<file path="config.mk">
export PLATFORM = asap7
export DESIGN_NAME = edge_generator
export DESIGN_NICKNAME = d
export VERILOG_FILES = /design/src/rtl/edge_generator.sv
export SDC_FILE = /design/constraint.sdc
export NUM_CORES = 1
export LEC_CHECK = 0
export BUFFER_PORTS_ARGS = -buffer_cell BUFx2_ASAP7_75t_R
export CAP_MARGIN = 20
export CORE_UTILIZATION = 55
export CORNER = TC
export CTS_CLUSTER_SIZE = 40
export DETAILED_ROUTE_END_ITERATION = 10
export PLACE_DENSITY_LB_ADDON = 0.25
export SLEW_MARGIN = 20
export SYNTH_ARGS = -nofsm -noshare
export SYNTH_HDL_FRONTEND = slang
export SYNTH_SLANG_ARGS = --single-unit
</file>
<file path="constraint.sdc">
# times in ps, capacitances in fF
create_clock -name clk -period 380 [get_ports clk]
set_input_delay 76 -clock clk [delete_from_list [all_inputs] [get_ports clk]]
set_output_delay 76 -clock clk [all_outputs]
set_load 1 [all_outputs]
</file>
<file path="src/rtl/edge_generator.sv">
// Pulse-train generator: emits num_pulses rectangular pulses of high_len/low_len
// cycles on x_out after a one-cycle start; all outputs come straight from flops.
module edge_generator #(
  parameter int unsigned LEN_W = 8,
  parameter int unsigned NUM_W = 8
) (
  input  logic             clk,
  input  logic             reset,
  input  logic             start,
  input  logic             abort,
  input  logic [NUM_W-1:0] num_pulses,
  input  logic [LEN_W-1:0] high_len,
  input  logic [LEN_W-1:0] low_len,
  output logic             x_out,
  output logic             busy,
  output logic             done,
  output logic [NUM_W-1:0] pulse_cnt
);

  typedef enum logic [1:0] {StIdle, StHigh, StLow, StFinish} state_e;

  state_e           state_q, state_d;
  logic [LEN_W-1:0] phase_q, phase_d;
  logic [LEN_W-1:0] high_q, high_d;
  logic [LEN_W-1:0] low_q, low_d;
  logic [NUM_W-1:0] num_q, num_d;
  logic [NUM_W-1:0] cnt_q, cnt_d;
  logic             x_q, busy_q, done_q;

  // Next-state and phase/pulse counting; phase counter restarts at 1 on each
  // phase entry and is compared against the latched length, so it never wraps.
  always_comb begin
    state_d = state_q;
    phase_d = phase_q;
    high_d  = high_q;
    low_d   = low_q;
    num_d   = num_q;
    cnt_d   = cnt_q;
    case (state_q)
      StIdle: begin
        if (start && !abort) begin
          num_d   = num_pulses;
          high_d  = (high_len == '0) ? LEN_W'(1) : high_len;
          low_d   = (low_len == '0) ? LEN_W'(1) : low_len;
          phase_d = LEN_W'(1);
          if (num_pulses == '0) begin
            cnt_d   = '0;
            state_d = StFinish;
          end else begin
            cnt_d   = NUM_W'(1);
            state_d = StHigh;
          end
        end
      end
      StHigh: begin
        if (abort) begin
          state_d = StIdle;
        end else if (phase_q == high_q) begin
          state_d = StLow;
          phase_d = LEN_W'(1);
        end else begin
          phase_d = phase_q + LEN_W'(1);
        end
      end
      StLow: begin
        if (abort) begin
          state_d = StIdle;
        end else if (phase_q == low_q) begin
          if (cnt_q < num_q) begin
            state_d = StHigh;
            phase_d = LEN_W'(1);
            cnt_d   = cnt_q + NUM_W'(1);
          end else begin
            state_d = StFinish;
          end
        end else begin
          phase_d = phase_q + LEN_W'(1);
        end
      end
      StFinish: state_d = StIdle;
      default:  state_d = StIdle;
    endcase
  end

  // State register; outputs are registered from the next state so x_out is glitch-free.
  always_ff @(posedge clk) begin
    if (reset) begin
      state_q <= StIdle;
      phase_q <= '0;
      high_q  <= '0;
      low_q   <= '0;
      num_q   <= '0;
      cnt_q   <= '0;
      x_q     <= 1'b0;
      busy_q  <= 1'b0;
      done_q  <= 1'b0;
    end else begin
      state_q <= state_d;
      phase_q <= phase_d;
      high_q  <= high_d;
      low_q   <= low_d;
      num_q   <= num_d;
      cnt_q   <= cnt_d;
      x_q     <= (state_d == StHigh);
      busy_q  <= (state_d == StHigh) || (state_d == StLow);
      done_q  <= (state_d == StFinish);
    end
  end

  assign x_out     = x_q;
  assign busy      = busy_q;
  assign done      = done_q;
  assign pulse_cnt = cnt_q;

endmodule

</file>
After elaboration in Yosys (flattened, before gate mapping):

Cells that the tools add are included.

* register bits after elaboration: 45
* input bits: 28
* output and inout port bits: 11
* logic and storage cells: 61

* add/subtract/negate cells: 2
* magnitude comparators: 1
* equal/unequal tests: 14
* muxes and demuxes: 23
* reduce and logical (&&, ||, !) cells: 12

Operator list (number)
* 8-bit 2-to-1 mux: 12
* 8-bit logical NOT: 3
* 8-bit case mux with 3 select lines: 1
* 8-bit by 1-bit adder with 8-bit output (second input constant): 2
* 8-bit equality test: 2
* 8-bit case mux with 2 select lines: 1
* 2-bit 2-to-1 mux: 7
* 2-bit != test (second input constant): 5
* 5-bit AND reduction: 2
* 2-bit equality test (second input constant): 4
* 8-bit less-than comparator: 1
* 2-bit case mux with 4 select lines: 1
* 2-bit by 1-bit equality test with 1-bit output (second input constant): 2
* 3-bit != test (second input constant): 1
* 3-bit nonzero test: 1
* 2-bit logical NOT: 1
* 2-bit AND reduction: 1
* 2-bit nonzero test: 1
* 1-bit logical AND: 1
* 1-bit logical NOT: 1
* 1-bit logical OR: 1
* 1-bit 2-to-1 mux: 1

Depth between registers and ports, before layout:

Gate-level depths: netlist of run 1.

* depth in word-level cells: 7
* gate-level depth with buffers: 8
* mapped depth without buffers: 7

Least setup slack after synthesis of run 1:

Ideal clock, no wire load.

* path kind: flip-flop to flip-flop
* from: reg phase_q[4]
* to: reg busy_q (netlist: busy)
* setup time: 17.1 ps
* arrival: 316.5 ps
* required time: 362.9 ps
* slack: 46.4 ps
* cell stages (with the launch flop): 9
* path buffers: 1
* period minus slack after synthesis: 333.6 ps
* cell sequence: DFFHQNx1 -> XOR2x2 -> OR4x1 -> OR5x1 -> BUFx3 -> OR3x1 -> OA211x2 -> XOR2x2 -> AND2x2

* cells in the longest elaborated chain, start to end: 6
* elaborated cells on any way between the ends: 10
* those cells by class: eq/ne: 4; mux: 5; reduce/logical: 1

Ends and longest elaborated chain
* from (decl): line 23 `logic [LEN_W-1:0] phase_q, phase_d;`
* from (signal assigned): line 99 `phase_q <= phase_d;`
* 8-bit equality test, on equally long branches: line 68, 58
* 2-bit 2-to-1 mux, on equally long branches: line 68, 58
* 2-bit 2-to-1 mux, on equally long branches: line 66, 56
* 2-bit case mux with 4 select lines *: line 39 `case (state_q)`
* 2-bit by 1-bit equality test with 1-bit output / 2-bit equality test (equally long branches): line 105 `busy_q <= (state_d == StHigh) || (state_d == StLow);`
* 1-bit logical OR *: line 105
* to (signal assigned): line 105
* to (decl): line 28 `logic x_q, busy_q, done_q;`

Mark *: on every way between the ends. The rest lies on a longest branch, timed or not.
A chain may end at the register's enable or synchronous reset.

Final worst setup path of run 1:

* from: reg num_q[7]
* to: reg phase_q[7]

* cells in the longest elaborated chain, start to end: 3

Ends and longest elaborated chain
* from (decl): line 26 `logic [NUM_W-1:0] num_q, num_d;`
* from (signal assigned): line 102 `num_q <= num_d;`
* 8-bit less-than comparator: line 69 `if (cnt_q < num_q) begin`
* 3-bit != test (no line)
* 5-bit AND reduction (no line)

No other way between the ends.

==> impl_metrics.json, run 1 <==
{
  "outcome": "finished, final reports clean",
  "diodes": 0,
  "avgSynthCellArea_um2": 0.132,
  "vias_per_cell": 6.74,
  "hpwlAfterDp_um": 473,
  "io_buffers": 38,
  "drt_wl_total_um": 627,
  "grt_max_degree": 50,
  "async_reset_ff_share_pct": 0,
  "fp.coreArea_um2": 62.2,
  "fill_cells": 322,
  "clock.fmax_ghz": 2.88,
  "crit_path_start": "num_q[7]",
  "cts_max_level": 2,
  "pre_cts_slack_ps": 39.4,
  "cap_violations": 0,
  "rsz0062_at_grt": "no",
  "clk_path_buf_depth": 2,
  "reg2reg_to": "phase_q[7]",
  "ir_drop_mv": 1.70,
  "cp.required_ps": 424,
  "cpMaxStageDelayCell": "DFFHQNx1",
  "rows": 29,
  "synth_flop_cell": "DFFHQNx1",
  "reg2regPathDepth": 7,
  "worstMarginPinSlew_ps": 103,
  "slew_violations": 0,
  "end_kind": "register",
  "post-route-period-util_pct": 91.3,
  "cp_max_fo": 8,
  "p_sw_share_pct": 26.2,
  "r2r_start": "num_q[7]",
  "p_switching_mw": 0.0788,
  "crit_family": "compound AO/OA/AOI/OAI gates",
  "layout_common_cells": "45 x DFFHQNx1, 43 x BUFx2, 34 x INVx1",
  "hold_buffers": 0,
  "syn_area_um2": 35.2,
  "drive_gt1_share_pct": 41.3,
  "p_int_mw": 0.222,
  "crit_path_frequent_cell": "OA211x2",
  "fin_crit_ps": 347,
  "synth_warnings": 1,
  "place.gp.congestion": 0.530,
  "nets": 332,
  "io-pin-count": 39,
  "critPathArrivalTime_ps": 391,
  "cpPeakStageDelay_ps": 80,
  "setup_ws_ps": 33.1,
  "grt-ovfl-total": 0,
  "num_vias": 2447,
  "p_comb_share_pct": 17.6,
  "whs_path_depth": 2,
  "die_y_um": 10.0,
  "syn-num-nets": 295,
  "fin_skew_ps": 6.48,
  "synth_seq_area_share_pct": 37.3,
  "clk_pin_slew_worst_paths_ps": 46,
  "grt_pass1_wl_mm": 1.03,
  "cts_buffers": 5,
  "start_util_pct": 56.7,
  "cts_tree": "built",
  "drc": 0,
  "synthCells": 267,
  "seqPwrFrac_pct": 51.5,
  "setup_tns_ps": 0,
  "place_inst": 355,
  "clk_latency_ps": 58,
  "synth_seq_cells": 45,
  "dieArea_um2": 100,
  "startpoint_type": "register",
  "clockRootBuffer": "BUFx2",
  "cellLeakagePower_nw": 35.1,
  "path_cells": "XNOR2x1 > OA211x2 > OA211x2 > AOI211x1 > OA21x2 > OA211x2 > AO32x1",
  "regToRegSetupSlack_ps": 33,
  "grt_pass1_vias": 2339,
  "worstSetupPathDepth": 7,
  "max_slew_margin_pct": 67.7,
  "hold_path.class": "input port to register",
  "final-setup-viol-count": 0,
  "final_cells": 363,
  "power.clock.fraction_pct": 31.0,
  "worstSetupPathType": "register to register",
  "post_cts_resized": 0,
  "grt_util_all_layers_pct": 7.88,
  "holdCritStartpoint": "reset",
  "die-width_um": 10.0,
  "ys_types": 34,
  "syn_to_final_growth_pct": 14.2,
  "postLayoutCoreUtil_pct": 64.7,
  "totalPowerFinal_mw": 0.301,
  "cts_num_sinks": 45,
  "p_per_area_nw_per_um2": 7490,
  "final_antenna_net_count": 0,
  "drt-initial-drc-count": 66,
  "post-cts-setup-buffers": 0,
  "wl_per_cell_um": 1.73,
  "crit_buf_inv": 0,
  "layout_commonest_cell": "DFFHQNx1",
  "hold_viol_final": 0,
  "dr.pass1.iters": 3,
  "hold_end": "phase_q[0]"
}
[Yosys cell counts, types with 2 or more instances]
cell,instances,area [µm²]
AND4x1,3,0.306
INVx1,34,1.49
BUFx2,12,0.875
OR3x1,8,0.700
XNOR2x2,10,1.60
AOI21x1,3,0.350
OA21x2,5,0.510
AND2x2,8,0.700
AOI211x1,3,0.525
NOR2x1,5,0.437
AO22x1,5,0.656
AO32x1,7,0.816
OR5x1,2,0.233
INVx2,3,0.175
NAND2x1,26,2.27
OR2x2,2,0.175
OA211x2,33,3.85
OAI21x1,4,0.467
AO221x1,2,0.292
DFFHQNx1,45,13.1
AND3x1,6,0.525
XNOR2x1,2,0.350
AO21x1,9,0.787
XOR2x2,9,1.44
AOI22x1,2,0.292
OR4x1,11,1.12
[per-stage QoR]
stage | hold WS, ps | instance area (µm²)
CTS | 42.0 | 40.2
floorplan | 59.5 | 35.2
detailed placement | 62.8 | 39.2
finish | 43.4 | 40.2
global route | 40.3 | 40.2
global placement | 62.5 | 39.2
[kinds of logic after synthesis]
kind of cell	count (synthesis)	share of synthesized area [%]
flip-flops	45	37.3
AND/OR/NAND/NOR	73	19.0
AO/OA/AOI/OAI	78	26.7
buffers and inverters	50	7.45
XOR/XNOR	21	9.64
[routing by layer]
layer	share of wire, %	routed length, µm	vias to the layer above	GRT usage, %
M1	-	-	1019	-
M2	39	244	1306	16.7
M3	52	323	95	16.4
M4	6.2	39	27	2.75
M5	3.2	20	0	2.19
M6	0	0	0	0
M7	0	0	-	0
[sequential cells by signal, summed over array words and instances, names as in the netlist]
register	cells
num_q	8
busy	1
x_out	1
pulse_cnt	8
phase_q	8
state_q	2
low_q	8
high_q	8
done	1
[power by group through the flow]
stage               clock [mW]  sequential [mW]  combinational [mW]
floorplan                    0            0.160              0.0452
global placement             0            0.162              0.0524
detailed placement           0            0.162              0.0527
CTS                     0.0941            0.155              0.0530
global route            0.0976            0.156              0.0554
finish                  0.0933            0.155              0.0529
[worst max path at each step]
stage	endpoint	slack, ps
after global placement	phase_q[7]	42
after CTS	phase_q[7]	35
after floorplan	busy	46
after detailed placement	pulse_cnt[7]	39
final	phase_q[7]	33
after global routing	pulse_cnt[7]	23
[final cells by class]
type                       count  area [µm²]  area share (%)
timing repair buffer          43        3.27            8.12
sequential                    45        13.1            32.6
clock inverter                 1      0.0729           0.181
inverter                      37        1.66            4.13
multi-input combinational    172        19.5            48.4
tap                           58        1.69            4.21
clock buffer                   7       0.919            2.28
(Power assumes the default switching activity.)
==> run 2: changes to the inputs <==
- RECOVER_POWER: not set -> 25
- clock period: 380 -> 400 ps (I/O delays scaled with it)
==> impl_metrics.json, run 2 (synthesized netlist as in run 1, its figures left out) <==
{
  "cts_tree": "built",
  "syn_to_final_growth_pct": 13.1,
  "grt_max_degree": 50,
  "cts_num_sinks": 45,
  "dr.pass1.iters": 4,
  "rsz0062_at_grt": "no",
  "fin_skew_ps": 5.84,
  "diodes": 0,
  "hold_buffers": 0,
  "die-width_um": 10.0,
  "drt_wl_total_um": 641,
  "regToRegSetupSlack_ps": 43,
  "wl_per_cell_um": 1.78,
  "rows": 29,
  "layout_common_cells": "45 x DFFHQNx1, 44 x BUFx2, 37 x INVx1",
  "io-pin-count": 39,
  "drt-initial-drc-count": 75,
  "grt_pass1_wl_mm": 1.08,
  "io_buffers": 38,
  "grt_pass1_vias": 2413,
  "die_y_um": 10.0,
  "critPathArrivalTime_ps": 399,
  "place.gp.congestion": 0.546,
  "nets": 329,
  "startpoint_type": "register",
  "cellLeakagePower_nw": 34.1,
  "clockRootBuffer": "BUFx2",
  "final-setup-viol-count": 0,
  "drive_gt1_share_pct": 39.7,
  "cts_max_level": 2,
  "clk_pin_slew_worst_paths_ps": 42,
  "ir_drop_mv": 2.05,
  "grt_util_all_layers_pct": 8.27,
  "crit_path_start": "phase_q[4]",
  "worstMarginPinSlew_ps": 209,
  "num_vias": 2509,
  "worstSetupPathType": "register to register",
  "whs_ps": 48.3,
  "cp-endpoint": "pulse_cnt[7]",
  "post-cts-setup-buffers": 0,
  "hpwlAfterDp_um": 482,
  "cts_buffers": 5,
  "hold_path.class": "input port to register",
  "final_antenna_net_count": 0,
  "clk_latency_ps": 56,
  "cp.required_ps": 443,
  "outcome": "finished, final reports clean",
  "post_cts_resized": 0,
  "cp_max_fo": 7,
  "clk_path_buf_depth": 2,
  "setup_tns_ps": 0,
  "p_per_area_nw_per_um2": 7160,
  "start_util_pct": 56.7,
  "hold_viol_final": 0,
  "fin_crit_ps": 357,
  "reg2regPathDepth": 7,
  "fp.coreArea_um2": 62.2,
  "r2r_start": "phase_q[4]",
  "grt-ovfl-total": 0,
  "end_kind": "register",
  "post-route-period-util_pct": 89.2,
  "max_slew_margin_pct": 34.6,
  "drc": 0,
  "cap_violations": 0,
  "clock.fmax_ghz": 2.80,
  "dieArea_um2": 100,
  "vias_per_cell": 6.97,
  "reg2reg_to": "pulse_cnt[7]",
  "layout_commonest_cell": "DFFHQNx1",
  "slew_violations": 0
}
[run 2: cell types whose count changed in the layout (fill, tap and decap cells not counted), sizes merged]
cell  delta
BUF      -3
[run 2: worst min-delay path by stage]
stage | startpoint | slack (ps) | cells after the start | to
after floorplan | pulse_cnt[7] | 59 | 1 | pulse_cnt[7]
after detailed placement | pulse_cnt[7] | 63 | 1 | pulse_cnt[7]
after global placement | pulse_cnt[7] | 63 | 1 | pulse_cnt[7]
after global routing | high_len[5] | 45 | 2 | high_q[5]
after CTS | reset | 48 | 2 | phase_q[0]
final | reset | 48 | 2 | phase_q[0]
[run 2: where the power goes]
part	switching [mW]	leakage (nW)	internal [mW]
logic	0.0226	22.8	0.0279
clock network	0.0441	1.27	0.0430
registers	0.00711	10.0	0.140
total	0.0739	34.1	0.211
[run 2: metrics by stage]
stage               total power, mW  cell area, µm²  worst slack, ps  util [%]  instances
floorplan                     0.195            35.2             66.4         -        267
global placement              0.203            39.0             55.9      62.7        352
detailed placement            0.204            39.0             51.6      62.7        352
CTS                           0.286            39.9             46.3      64.3        360
global route                  0.293            39.8             28.0      64.1        360
finish                        0.285            39.8             43.4      64.1        360
[run 2: metal layers]
metal | vias up | GRT usage [%] | wire length, µm
M4 | 30 | 2.92 | 51
M3 | 123 | 17.2 | 328
M6 | 0 | 0 | 0
M2 | 1343 | 17.2 | 233
M5 | 0 | 2.61 | 28
M1 | 1013 | - | -
M7 | - | 0 | 0
[run 2: area by class of cell]
type / instances / area, µm²
clock buffers: 7 / 0.919
clock inverters: 1 / 0.0729
fillers: 334 / 22.3
inverters: 37 / 1.62
multi-input cells: 172 / 19.5
flip-flops and latches: 45 / 13.1
well taps: 58 / 1.69
repair buffers: 40 / 2.93
[run 2: critical path, stage by stage, from the launching register on]
cell and delay (ps):
DFFHQNx1 82, XOR2x2 34, OR4x1 35, OR5x1 60
AOI21x1 38, OAI21x1 38, OR3x1 42, AOI21x1 14
